[config.mk]
export PLATFORM = asap7
export DESIGN_NAME = memory_access
export DESIGN_NICKNAME = d
export VERILOG_FILES = /design/src/rtl/memory_access_pkg.sv /design/src/rtl/memory_access_lsu_align.sv /design/src/rtl/memory_access.sv
export SDC_FILE = /design/constraint.sdc
export NUM_CORES = 1
export LEC_CHECK = 0
export BUFFER_PORTS_ARGS = -buffer_cell BUFx4_ASAP7_75t_R
export CORE_ASPECT_RATIO = 1.25
export CORE_MARGIN = 1
export CORE_UTILIZATION = 45
export CORNER = TC
export CTS_BUF_LIST = BUFx8_ASAP7_75t_R
export DETAILED_ROUTE_END_ITERATION = 10
export PLACE_DENSITY = 0.8
export SETUP_SLACK_MARGIN = 40.0
export SLEW_MARGIN = 20
export SYNTH_ARGS = -nofsm -noshare
export SYNTH_HDL_FRONTEND = slang
export SYNTH_SLANG_ARGS = --single-unit
[constraint.sdc]
# times in ps, capacitances in fF
create_clock -name CLK -period 376 [get_ports CLK]
set_input_delay 94 -clock CLK [delete_from_list [all_inputs] [get_ports CLK]]
set_output_delay 94 -clock CLK [all_outputs]
set_load 2 [all_outputs]
[src/rtl/memory_access_pkg.sv]
// RV32I encodings shared by decode, memory access and writeback.
package memory_access_pkg;

    // Major opcodes
    localparam logic [6:0] OP_LUI    = 7'b0110111;
    localparam logic [6:0] OP_AUIPC  = 7'b0010111;
    localparam logic [6:0] OP_JAL    = 7'b1101111;
    localparam logic [6:0] OP_JALR   = 7'b1100111;
    localparam logic [6:0] OP_BRANCH = 7'b1100011;
    localparam logic [6:0] OP_LCC    = 7'b0000011;
    localparam logic [6:0] OP_SCC    = 7'b0100011;
    localparam logic [6:0] OP_IMM    = 7'b0010011;
    localparam logic [6:0] OP_OP     = 7'b0110011;
    localparam logic [6:0] OP_FENCE  = 7'b0001111;
    localparam logic [6:0] OP_SYS    = 7'b1110011;

    // Load / store widths (funct3)
    localparam logic [2:0] F3_LB  = 3'b000;
    localparam logic [2:0] F3_LH  = 3'b001;
    localparam logic [2:0] F3_LW  = 3'b010;
    localparam logic [2:0] F3_LBU = 3'b100;
    localparam logic [2:0] F3_LHU = 3'b101;
    localparam logic [2:0] F3_SB  = 3'b000;
    localparam logic [2:0] F3_SH  = 3'b001;
    localparam logic [2:0] F3_SW  = 3'b010;

    localparam logic [31:0] NOP_INST = 32'h00000013;

    typedef enum logic [1:0] {
        S_IDLE = 2'd0,
        S_REQ  = 2'd1,
        S_WAIT = 2'd2
    } mem_state_e;

    // Natural alignment check: size comes from funct3[1:0].
    function automatic logic is_aligned(input logic [2:0] f3, input logic [1:0] a);
        case (f3[1:0])
            2'b00:   return 1'b1;
            2'b01:   return ~a[0];
            default: return (a == 2'b00);
        endcase
    endfunction

endpackage

[src/rtl/memory_access_lsu_align.sv]
// Byte-lane steering: store byte enables / replicated data and load extraction.
module lsu_align
    import memory_access_pkg::*;
(
    input  logic [2:0]  funct3,
    input  logic [1:0]  addr_lo,
    input  logic [31:0] rs2,
    input  logic [31:0] rdata,
    output logic [3:0]  be,
    output logic [31:0] wdata,
    output logic [31:0] ldata
);
    logic [31:0] shifted;

    // Store side: enables follow size and lane, data replicated across lanes.
    always_comb begin
        be    = 4'b1111;
        wdata = rs2;
        case (funct3[1:0])
            2'b00: begin
                be    = 4'b0001 << addr_lo;
                wdata = {4{rs2[7:0]}};
            end
            2'b01: begin
                be    = 4'b0011 << {addr_lo[1], 1'b0};
                wdata = {2{rs2[15:0]}};
            end
            default: ;
        endcase
    end

    // Load side: bring the addressed lane to bit 0, then extend.
    always_comb begin
        shifted = rdata >> {addr_lo, 3'b000};
        case (funct3)
            F3_LB:   ldata = {{24{shifted[7]}}, shifted[7:0]};
            F3_LH:   ldata = {{16{shifted[15]}}, shifted[15:0]};
            F3_LBU:  ldata = {24'h0, shifted[7:0]};
            F3_LHU:  ldata = {16'h0, shifted[15:0]};
            default: ldata = rdata;
        endcase
    end

endmodule

[src/rtl/memory_access.sv]
// MEM stage: drives the data-memory port, stalls upstream while an access
// is in flight, and owns the MEM/WB pipeline register.
module memory_access
    import memory_access_pkg::*;
#(
    parameter int          XLEN   = 32,
    parameter logic [31:0] RST_PC = 32'h0
) (
    input  logic            CLK,
    input  logic            RES,
    input  logic            EX_MEM_valid,
    input  logic [XLEN-1:0] EX_MEM_pc,
    input  logic [31:0]     EX_MEM_inst,
    input  logic [XLEN-1:0] EX_MEM_alu,
    input  logic [4:0]      EX_MEM_rd,
    input  logic [XLEN-1:0] EX_MEM_rs2,
    output logic            MEM_stall,
    output logic            DMEM_req,
    output logic            DMEM_we,
    output logic [XLEN-1:0] DMEM_addr,
    output logic [XLEN-1:0] DMEM_wdata,
    output logic [3:0]      DMEM_be,
    input  logic            DMEM_gnt,
    input  logic            DMEM_rvalid,
    input  logic [XLEN-1:0] DMEM_rdata,
    output logic            MEM_WB_valid,
    output logic [XLEN-1:0] MEM_WB_pc,
    output logic [31:0]     MEM_WB_inst,
    output logic [XLEN-1:0] MEM_WB_alu,
    output logic [4:0]      MEM_WB_rd,
    output logic [XLEN-1:0] MEM_WB_data,
    output logic            MEM_misalign
);
    mem_state_e  state, state_nxt;
    logic [6:0]  opcode;
    logic [2:0]  funct3;
    logic        is_load, is_store, is_mem, aligned, memop, done;
    logic [31:0] ldata;

    assign opcode   = EX_MEM_inst[6:0];
    assign funct3   = EX_MEM_inst[14:12];
    assign is_load  = EX_MEM_valid & (opcode == OP_LCC);
    assign is_store = EX_MEM_valid & (opcode == OP_SCC);
    assign is_mem   = is_load | is_store;
    assign aligned  = is_aligned(funct3, EX_MEM_alu[1:0]);
    assign memop    = is_mem & aligned;

    assign DMEM_we   = is_store;
    assign DMEM_addr = {EX_MEM_alu[31:2], 2'b00};
    assign MEM_stall = memop & ~done;

    lsu_align u_align (
        .funct3  (funct3),
        .addr_lo (EX_MEM_alu[1:0]),
        .rs2     (EX_MEM_rs2),
        .rdata   (DMEM_rdata),
        .be      (DMEM_be),
        .wdata   (DMEM_wdata),
        .ldata   (ldata)
    );

    // Access FSM state register.
    always_ff @(posedge CLK) begin
        if (RES) state <= S_IDLE;
        else     state <= state_nxt;
    end

    // Next state, request and completion; stores finish on gnt, loads on rvalid.
    always_comb begin
        state_nxt = state;
        DMEM_req  = 1'b0;
        done      = 1'b0;
        case (state)
            S_IDLE, S_REQ: begin
                if (memop) begin
                    DMEM_req = 1'b1;
                    if (DMEM_gnt) begin
                        if (is_store) begin
                            done      = 1'b1;
                            state_nxt = S_IDLE;
                        end else begin
                            state_nxt = S_WAIT;
                        end
                    end else begin
                        state_nxt = S_REQ;
                    end
                end else begin
                    state_nxt = S_IDLE;
                end
            end
            S_WAIT: begin
                if (DMEM_rvalid) begin
                    done      = 1'b1;
                    state_nxt = S_IDLE;
                end
            end
            default: state_nxt = S_IDLE;
        endcase
    end

    // MEM/WB register: capture on completion or non-memory op, else bubble.
    always_ff @(posedge CLK) begin
        if (RES) begin
            MEM_WB_valid <= 1'b0;
            MEM_WB_pc    <= RST_PC;
            MEM_WB_inst  <= NOP_INST;
            MEM_WB_alu   <= '0;
            MEM_WB_rd    <= '0;
            MEM_WB_data  <= '0;
            MEM_misalign <= 1'b0;
        end else begin
            MEM_misalign <= is_mem & ~aligned;
            if (done || (EX_MEM_valid && !is_mem)) begin
                MEM_WB_valid <= 1'b1;
                MEM_WB_pc    <= EX_MEM_pc;
                MEM_WB_inst  <= EX_MEM_inst;
                MEM_WB_alu   <= EX_MEM_alu;
                MEM_WB_rd    <= EX_MEM_rd;
                MEM_WB_data  <= is_load ? ldata : EX_MEM_alu;
            end else begin
                MEM_WB_valid <= 1'b0;
            end
        end
    end

endmodule

Yosys cells after proc, flatten, opt, wreduce, memory -nomap -nowiden --
Index checks and enable logic that the tools add are counted.
Word-level totals: bits in registers 137, input bits 170, output and inout port bits 206, word-level logic and storage cells 55
Cells by class: equality and inequality tests 9, shift operators 3, muxes and demuxes 18, bitwise logic cells 9, reductions and logical operators 8
Operators by type and width (number):
- $pmux 32 s4 | 1
- $pmux 32 s2 | 1
- $mux 32 | 1
- $shr 32x5->16 | 1
- $mux 2 | 4
- $pmux 4 s2 | 1
- $eq 7x2->1 const B | 1
- $eq 7x6->1 const B | 1
- $mux 1 | 7
- $eq 3x3->1 const B | 2
- $logic_not 2->1 | 3
- $and 1x1->1 | 5
- $eq 2x1->1 const B | 2
- $pmux 1 s2 | 2
- $pmux 2 s2 | 1
- $shl 1x2->4 const A | 1
- $shl 2x2->4 const A | 1
- $eq 3x1->1 const B | 1
- $logic_not 3->1 | 1
- $not 1->1 | 3
- $eq 2x2->1 const B | 1
- $ne 2x2->1 const B | 1
- $reduce_or 2->1 | 1
- $logic_and 1x1->1 | 1
- 3 further kinds | 3

Depth between registers and ports, before layout --
Gate-level depths: netlist of run 1.
depth in word-level cells 8, gate-level depth with buffers 9, depth with buffers taken out 6

Hierarchy --
A second synthesis of run 1 with hierarchy kept.
Second synthesis, totals: cell total of the unflattened synthesis 927, area total of the unflattened synthesis 108.606 sq um
Modules (own cells, without submodules):
- memory_access | times used 1, cells each 741, area an instance 90.586 sq um
- lsu_align | times used 1, cells each 186, area an instance 18.021 sq um

Worst setup path after synthesis of run 1 --
Ideal clock, no wire load.
path kind input to register, start point input port EX_MEM_inst[4], end point register MEM_WB_alu[0], library setup time 20.1 ps, data arrival time 347.3 ps, required time 355.9 ps, slack 8.5 ps, stages on the path 8, path through OR2x2 -> OR5x1 -> BUFx6f -> AO32x1 -> NOR2x1 -> BUFx2 -> BUFx2 -> OA211x2
Between the ends: cells in the longest elaborated chain, start to end 7, elaborated cells between the ends (all ways) 13, those cells by class 2 x eq/ne; 4 x mux; 4 x bitwise; 3 x reduce/logical
RTL lines:
- start: declaration | RTL line memory_access.sv:13 | input logic [31:0] EX_MEM_inst,
- $eq 7x6->1 or $eq 7x2->1 (tied branches) | RTL line memory_access.sv:43, memory_access.sv:42
- $and 1x1->1 (on tied branches) | RTL line memory_access.sv:43, memory_access.sv:42
- $mux 1 or $or 1x1->1 (tied branches) | RTL line memory_access.sv:78, memory_access.sv:44
- $mux 1 or $and 1x1->1 (tied branches) | RTL line memory_access.sv:77, memory_access.sv:46
- $mux 1 | RTL line memory_access.sv:75 | if (memop) begin
- $pmux 1 s2 | RTL line memory_access.sv:73 | case (state)
- $logic_or 1x1->1 (*) | RTL line memory_access.sv:113 | if (done || (EX_MEM_valid && !is_mem)) begin
- end signal: assignment | RTL line memory_access.sv:117 | MEM_WB_alu <= EX_MEM_alu;
- end: declaration | RTL line memory_access.sv:29 | output logic [XLEN-1:0] MEM_WB_alu,
Every way passes the cells marked *; elsewhere a longest branch is shown, timed or not. A chain may end at the register's enable or synchronous reset.

Worst setup path after layout of run 1 --
start point input port EX_MEM_inst[13], end point output port DMEM_req
Between the ends: cells in the longest elaborated chain, start to end 5, elaborated cells between the ends (all ways) 6, those cells by class 1 x eq/ne; 3 x mux; 1 x bitwise; 1 x reduce/logical
RTL lines:
- $eq 2x1->1 or $logic_not 2->1 (tied branches) | RTL line memory_access_pkg.sv:37 | case (f3[1:0])
- $pmux 1 s2 (*) | RTL line memory_access_pkg.sv:37
- $and 1x1->1 (*) | RTL line memory_access.sv:46 | assign memop = is_mem & aligned;
- $mux 1 (*) | RTL line memory_access.sv:75
- $mux 1 (*) | RTL line memory_access.sv:73
- end: declaration | RTL line memory_access.sv:18 | output logic DMEM_req,
Marked as above.

==> qor.yml, run 1 <==
syn_to_final_growth_pct: 40.96
start_kind: "input pin"
worstPathCellList: "BUFx4 -> OR2x2 -> AO22x1 -> OR3x1 -> INVx1 -> BUFx4f"
async_flop_share_pct: 0
finalWorstPathRequiredPeriod_ps: 359.8
viasPerCell: 7.030
holdPathStages: 2
first_global_vias: 8800
die_h_um: 19.04
irDropWorstVdd_uv: 3201
tightest_slew_ps: 125.8
maxCapViolCount: 0
min-delay-start: "EX_MEM_inst[6]"
path_buf_inv: 3
grtUsageTotal_pct: 12.62
cts.path.max_buffers: 2
path_class: "in2out"
synth_cell_types: 25
critPathTopFamily: "simple AND/OR/NAND/NOR gates"
ff_latch_area_um2: 39.95
place_congestion: 0.5783
dieArea_um2: 297.7
ys_seq_elements: 137
slew_violations: 0
final_nets: 1387
syn-cell-area_um2: 104.6
period_share_pct: 95.70
fillers: 1253
synth.yosys.warnings: 1
synth_commonest_cells: "INVx1, DFFHQNx1, OR3x1"
cellPowerDensity_nw_per_um2: 7937
rr_worst_depth: 5
synth_area_leader_cell: "DFFHQNx1"
outcome: "complete, no violations"
final_util_pct: 64.95
ys_top_cells_by_area: "DFFHQNx1, OA211x2, OR3x1, BUFx2, AO21x1"
n_antenna_cell: 0
dp_cells: 1315
fin_cells: 1354
cts_tree: "built"
skew_ps: 3.345
r2r-start: "state[1]$_SDFFE_PP0P_"
fmax_ghz: 2.779
worstPathRequired_ps: 282
drtAntennaViolNets: 0
die_x_um: 15.63
slew_headroom_pct: 60.70
drive_gt1_share_pct: 54.15
yosysMostFrequentCell: "INVx1"
fin_ws_ps: 16.17
routed_wl_mm: 3.199
drc: 0
p_leak_uw: 0.1433
drt_iter0_markers: 357
clk_pin_slew_ps: 16
path_max_fanout: 7
synth_top_area_share_pct: 38.21
synth_flop_cell: "DFFHQNx1"
clock_latency_ps: 62
cp.depth: 6
rows: 62
avgSynthCellArea_um2: 0.1151
tns_ps: 0
ios: 376
timing.final.hold_violations: 0
crit_path_end_kind: "primary output"
multi_input_area_um2: 49.46
ctsHoldBuffers: 0
fin_area_um2: 147.4
crit_slowest_cell: "OR3x1"
cp-startpoint: "EX_MEM_inst[13]"
grt_start_max_net_pins: 72
wl_per_cell_um: 2.363
post-place-ws_ps: 1.771
synthCells: 908
drt_pass1_iterations: 4
grt_pass1_wl_mm: 4.778
initial_core_util_pct: 46.08
core_area_um2: 226.9
setup_viol: 0
numCtsBuffers: 17
io_buffers: 373
slowest_delay_ps: 38
hold_path.class: "in2reg"
rsz0062_at_grt: "true"
synth-seq-area-share_pct: 38.21
place_area_um2: 140.9
vias: 9519
arrival_ps: 266
cts-root-buf: "BUFx8"
h-tree-depth: 4
hpwl_mm: 2.415
clock_sink_count: 137
gr-total-overflow: 0
==> routing by layer <==
metal	track usage (%)	wire [um]
M2	25.20	1052
M3	24.34	1497
M4	7.062	430
M5	5.630	219
M6	0	0
M7	0	0
==> sequential cells by signal, indices dropped and copies added, names as in the netlist <==
register,flops
MEM_WB_alu,32
MEM_WB_data,32
MEM_WB_inst,32
MEM_WB_pc,32
MEM_WB_rd,5
MEM_WB_valid,1
MEM_misalign,1
state,2
==> worst register-to-register path: cells and delay by family (launching register included) <==
| family | cells | stage delay, ps |
|---|---|---|
| compound gates | 2 | 85 |
| simple gates | 1 | 82 |
| flops | 1 | 65 |
| buf+inv | 2 | 54 |
==> path summary, 6_finish.rpt <==
check / slack [ps] / end
setup reg to reg: 83 / MEM_WB_alu[11]$_SDFFE_PP0P_
setup / recovery: 16 / DMEM_req
hold / removal: 60 / MEM_WB_inst[6]$_SDFFE_PP0P_
hold reg to reg: 67 / MEM_WB_data[7]$_SDFFE_PP0P_
==> layout make-up <==
cell class	instances	area share, %
tap	124	2.453
timing repair buffer	407	29.13
tie	2	0.05936
clock inverter	10	0.5441
clock buffer	22	2.612
multi-input combinational	502	33.56
inverter	150	4.541
sequential	137	27.11
==> through the flow <==
step	power (uW)	hold WS (ps)
finish	1170	60.48
floorplan	666.9	63.87
global route	1198	56.71
global placement	797.7	66.10
detailed placement	799.3	66.63
CTS	1172	58.26
==> cell families after synthesis <==
group / count (synthesis) / synth area share (%)
AND/OR/NAND/NOR: 248 / 20.93
AO/OA/AOI/OAI: 254 / 26.08
buffers and inverters: 268 / 14.74
other: 1 / 0.04184
flip-flops: 137 / 38.21
==> layout by cell type (no fill, tap or decap), types with 9 or more instances in the layout <==
cell type / n
AND2x2: 52
AO21x1: 84
AO22x1: 9
AO32x1: 17
BUFx3: 16
BUFx4: 366
BUFx6f: 10
BUFx8: 22
DFFHQNx1: 137
INVx1: 146
NOR2x1: 23
OA211x2: 123
OA21x2: 13
OR2x2: 27
OR3x1: 125
==> report_power, final <==
part	total, uW	switching [uW]	internal, uW
registers	472	9.61	463
clock network	380	172	208
logic	317	130	188
total	1170	311	859
==> timing repair <==
item | CTS | global route
endpoints found under the setup margin | 30 | 78
pin swaps | 3 | 4
setup buffers | 5 | 0
gates resized for setup | 20 | 11
endpoints found under the hold margin | 0 | 0
cloned | 1 | 1
Power figures use the tool's default switching activity.
==> run 2, diff against run 1 <==
REMOVE_ABC_BUFFERS = 1   (was not set)
==> run 2 against run 1 <==
Net effect:
- sequential share of layout area down 0.34 points
- clock power about the same
- clock skew up 0.90 ps
==> qor.yml, run 2 (synthesized netlist as in run 1, its figures left out) <==
first_global_vias: 9077  # +3.1%
routed_wl_mm: 3.210  # +0.34%
maxCapViolCount: 0  # unchanged
dieArea_um2: 297.7  # unchanged
core_area_um2: 226.9  # unchanged
layout_commonest_cell: "BUFx4"
multi_input_area_um2: 49.30  # -0.32%
crit_path_end_kind: "primary output"
ctsHoldBuffers: 0  # unchanged
rows: 62  # unchanged
fin_ws_ps: 18.32  # +2.152 ps
outcome: "complete, no violations"
rrSetupSlack_ps: 92  # +9 ps
cts_tree: "built"
gr-total-overflow: 0  # unchanged
path_class: "in2out"
final_nets: 1407  # +1.4%
drtAntennaViolNets: 0  # unchanged
die_x_um: 15.63  # unchanged
cts.path.max_buffers: 2  # unchanged
fillers: 1256  # +0.24%
post-place-ws_ps: -11.22  # -12.99 ps
hold_path.class: "in2reg"
worstPathRequired_ps: 282  # about the same
numCtsBuffers: 17  # unchanged
clk_pin_slew_ps: 17  # about the same
die_h_um: 19.04  # unchanged
irDropWorstVdd_uv: 3606  # +13%
drc: 0  # unchanged
grtUsageTotal_pct: 12.58  # -0.040 points
slew_headroom_pct: 69.37  # +8.7 points
timing.final.hold_violations: 0  # unchanged
h-tree-depth: 4  # unchanged
hpwl_mm: 2.483  # +2.8%
period_share_pct: 95.13  # -0.57 points
initial_core_util_pct: 46.08  # unchanged
place_area_um2: 143.0  # +1.4%
fmax_ghz: 2.796  # +0.60%
n_antenna_cell: 0  # unchanged
final_util_pct: 65.79  # +0.84 points
drt_iter0_markers: 233  # -35%
finalWorstPathRequiredPeriod_ps: 357.7  # -2.152 ps
skew_ps: 4.245  # +0.8998 ps
p_leak_uw: 0.1460  # +1.9%
whs_ps: 58.59  # -1.890 ps
place_congestion: 0.5733  # -0.86%
drt_pass1_iterations: 6  # +2
grt_pass1_wl_mm: 4.789  # +0.23%
final_cell_mix: "BUFx4, INVx1, DFFHQNx1, OR3x1, OA211x2"
io_buffers: 373  # unchanged
tightest_slew_ps: 98.01  # -27.75 ps
fin_area_um2: 149.3  # +1.3%
syn_to_final_growth_pct: 42.77
vias: 9710  # +2.0%
arrival_ps: 264  # -2 ps
rsz0062_at_grt: "true"
ios: 376  # unchanged
wl_per_cell_um: 2.336  # -1.1%
fin_cells: 1374  # +1.5%
start_kind: "input pin"
cellPowerDensity_nw_per_um2: 7872  # -0.82%
path_max_fanout: 4  # -3
clock_latency_ps: 63  # about the same
viasPerCell: 7.067  # +0.52%
dp_cells: 1337  # +1.7%
clock_sink_count: 137  # unchanged
ff_latch_area_um2: 39.95  # unchanged
slew_violations: 0  # unchanged
grt_start_max_net_pins: 36  # -50%
cts-root-buf: "BUFx8"
setup_viol: 0  # unchanged
drive_gt1_share_pct: 54.80  # +0.65 points
run 2: changes by cell type in the layout (fill, tap and decap cells not counted), sizes merged:
cell,change
BUF,+20
run 2: routing by layer:
metal	wire, um	GRT usage [%]
M6	0	0
M5	185	4.419
M4	470	7.088
M7	0	0
M3	1507	25.14
M2	1048	25.06
run 2: worst max-delay path: stages:
cell and delay (ps):
BUFx12f 13, OR2x2 22, OR5x1 42, BUFx3 26
OR3x1 34, INVx1 14, BUFx4f 19
run 2: cell type report:
class / count / share of cell area, %
tie: 2 / 0.05861
sequential: 137 / 26.76
timing repair buffer: 427 / 30.18
tap: 124 / 2.422
clock inverter: 10 / 0.5372
clock buffer: 22 / 2.579
multi-input combinational: 502 / 33.02
inverter: 150 / 4.434
run 2: where the power goes:
| group | total [uW] | switching, uW | internal (uW) |
|---|---|---|---|
| Clock | 380 | 172 | 208 |
| Sequential | 472 | 9.51 | 463 |
| Combinational | 323 | 131 | 192 |
run 2: through the flow:
stage,setup TNS (ps),total power [uW]
6_report,0,1175
5_1_grt,0,1202
4_1_cts,0,1177
3_5_place_dp,-147.0,803.3
3_3_place_gp,-121.5,801.3
2_1_floorplan,-80671,640.9
run 2: final timing paths:
check	from	endpoint	cells past startpoint
worst max register to register	state[1]$_SDFFE_PP0P_	MEM_WB_pc[19]$_SDFFE_PP0P_	7
worst min register to register	MEM_WB_data[7]$_SDFFE_PP0P_	MEM_WB_data[7]$_SDFFE_PP0P_	2
worst max-delay path	EX_MEM_inst[6]	DMEM_req	7
worst min-delay path	DMEM_gnt	state[0]$_SDFFE_PP0P_	3
run 2: repair_timing:
item | in CTS | in global routing
gates cloned | 0 | 1
setup endpoints to repair | 20 | 24
gates resized for setup | 26 | 12
setup buffers | 3 | 1
pin swaps | 4 | 1
==> run 3, diff against run 2 <==
CORE_UTILIZATION = 44   (was 45)
CTS_BUF_LIST = not set   (was BUFx8_ASAP7_75t_R)
PLACE_DENSITY = 0.78   (was 0.8)
==> run 3 against run 2 <==
Net effect:
- clock skew up 0.60 ps
- final area rose by 0.47%
- global-route usage down 0.19 points
==> qor.yml, run 3 (synthesized netlist as in run 1, its figures left out) <==
numCtsBuffers: 17  # unchanged
start_kind: "input pin"
arrival_ps: 258  # -5 ps
final_nets: 1408  # +0.071%
cts-root-buf: "BUFx4"
outcome: "complete, no violations"
hpwl_mm: 2.464  # -0.75%
fin_area_um2: 150.0  # +0.47%
ctsHoldBuffers: 0  # unchanged
worstPathCellList: "BUFx12f -> OR2x2 -> OR5x1 -> BUFx3 -> OR3x1 -> INVx1 -> BUFx4f"
p_leak_uw: 0.1470  # +0.70%
grt_pass1_wl_mm: 4.752  # -0.77%
viasPerCell: 6.981  # -1.2%
clock_sink_count: 137  # unchanged
fillers: 1262  # +0.48%
drt_pass1_iterations: 4  # -2
place_area_um2: 142.7  # -0.16%
timing.final.hold_violations: 0  # unchanged
rows: 63  # +1.6%
path_max_fanout: 3  # -1
drive_gt1_share_pct: 54.44  # -0.36 points
io_buffers: 373  # unchanged
clock_latency_ps: 84  # +21 ps
drc: 0  # unchanged
gr-total-overflow: 0  # unchanged
grt_start_max_net_pins: 55  # +53%
place_congestion: 0.5878  # +2.5%
cellPowerDensity_nw_per_um2: 8403  # +6.7%
syn_to_final_growth_pct: 43.44
routed_wl_mm: 3.199  # -0.34%
rsz0062_at_grt: "true"
vias: 9599  # -1.1%
wl_per_cell_um: 2.327  # -0.42%
final_cell_mix: "BUFx4, INVx1, DFFHQNx1, OR3x1, OA211x2"
setup_viol: 0  # unchanged
period_share_pct: 93.70  # -1.4 points
first_global_vias: 9037  # -0.44%
drt_iter0_markers: 236  # +1.3%
finalWorstPathRequiredPeriod_ps: 352.3  # -5.385 ps
final_util_pct: 64.28  # -1.5 points
crit_slowest_cell: "OR5x1"
fmax_ghz: 2.839  # +1.5%
worstPathRequired_ps: 282  # about the same
drtAntennaViolNets: 0  # unchanged
cts_tree: "built"
total_power_uw: 1260  # +7.2%
tightest_slew_ps: 100.5  # +2.504 ps
skew_ps: 4.846  # +0.6014 ps
crit_path_end_kind: "primary output"
die_x_um: 15.79  # +0.99%
h-tree-depth: 4  # unchanged
slew_violations: 0  # unchanged
hold_path.class: "in2reg"
slowest_delay_ps: 43  # about the same
path_class: "in2out"
fin_ws_ps: 23.70  # +5.385 ps
initial_core_util_pct: 44.81  # -1.3 points
maxCapViolCount: 0  # unchanged
layout_commonest_cell: "BUFx4"
n_antenna_cell: 0  # unchanged
dieArea_um2: 303.6  # +2.0%
clk_pin_slew_ps: 15  # -2 ps
cts.path.max_buffers: 2  # unchanged
core_area_um2: 233.3  # +2.8%
slew_headroom_pct: 68.59  # -0.78 points
irDropWorstVdd_uv: 3770  # +4.5%
grtUsageTotal_pct: 12.40  # -0.19 points
die_h_um: 19.23  # +1.0%
post-place-ws_ps: -12.75  # -1.523 ps
ios: 376  # unchanged
## run 3: per-layer routing
metal	routed length, um	global-route usage, %
M2	1040	24.06
M3	1521	25.05
M4	445	7.161
M5	191	4.500
M6	0	0
M7	0	0
## run 3: through the flow
stage,TNS [ps],hold slack [ps],std cells
global route,0,34.18,1375
detailed placement,-446.1,67.34,1337
global placement,-217.9,66.29,1337
floorplan,-80671,62.89,791
CTS,0,36.70,1373
finish,0,39.47,1375
## run 3: layout make-up
| cell class | instances | area, um2 | share of cell area, % |
|---|---|---|---|
| repair buffers | 428 | 44.89 | 29.93 |
| inverters | 150 | 6.576 | 4.385 |
| clock buffers | 27 | 5.351 | 3.568 |
| tie cells | 2 | 0.08748 | 0.05833 |
| clock inverters | 3 | 0.2187 | 0.1458 |
| well taps | 126 | 3.674 | 2.450 |
| multi-input cells | 502 | 49.22 | 32.82 |
| flip-flops and latches | 137 | 39.95 | 26.64 |
## run 3: path summary, 6_finish.rpt
check        slack (ps)                   startpoint                           to  depth (start not counted)
max                  24               EX_MEM_inst[6]                     DMEM_req                          7
min                  39                     DMEM_gnt        state[0]$_SDFFE_PP0P_                          3
max reg2reg          99        state[1]$_SDFFE_PP0P_  MEM_WB_data[7]$_SDFFE_PP0P_                          7
min reg2reg          69  MEM_WB_data[7]$_SDFFE_PP0P_  MEM_WB_data[7]$_SDFFE_PP0P_                          2
## run 3: where the power goes
part | internal [uW] | leakage (uW) | switching [uW] | total, uW
clock | 294 | 0.00816 | 170 | 465
combinational | 192 | 0.108 | 130 | 322
sequential | 464 | 0.0311 | 9.55 | 473
## run 3: what timing repair did
item,4_1_cts,5_1_grt
hold endpoints to repair,0,0
endpoints found under the setup margin,26,15
setup buffers,6,2
gates resized for setup,19,5
pin swaps,4,1
## run 3: critical path: cells and delay by family
kind | cells | cell delay, ps
buffers and inverters | 4 | 68
and+or+nand+nor | 3 | 95
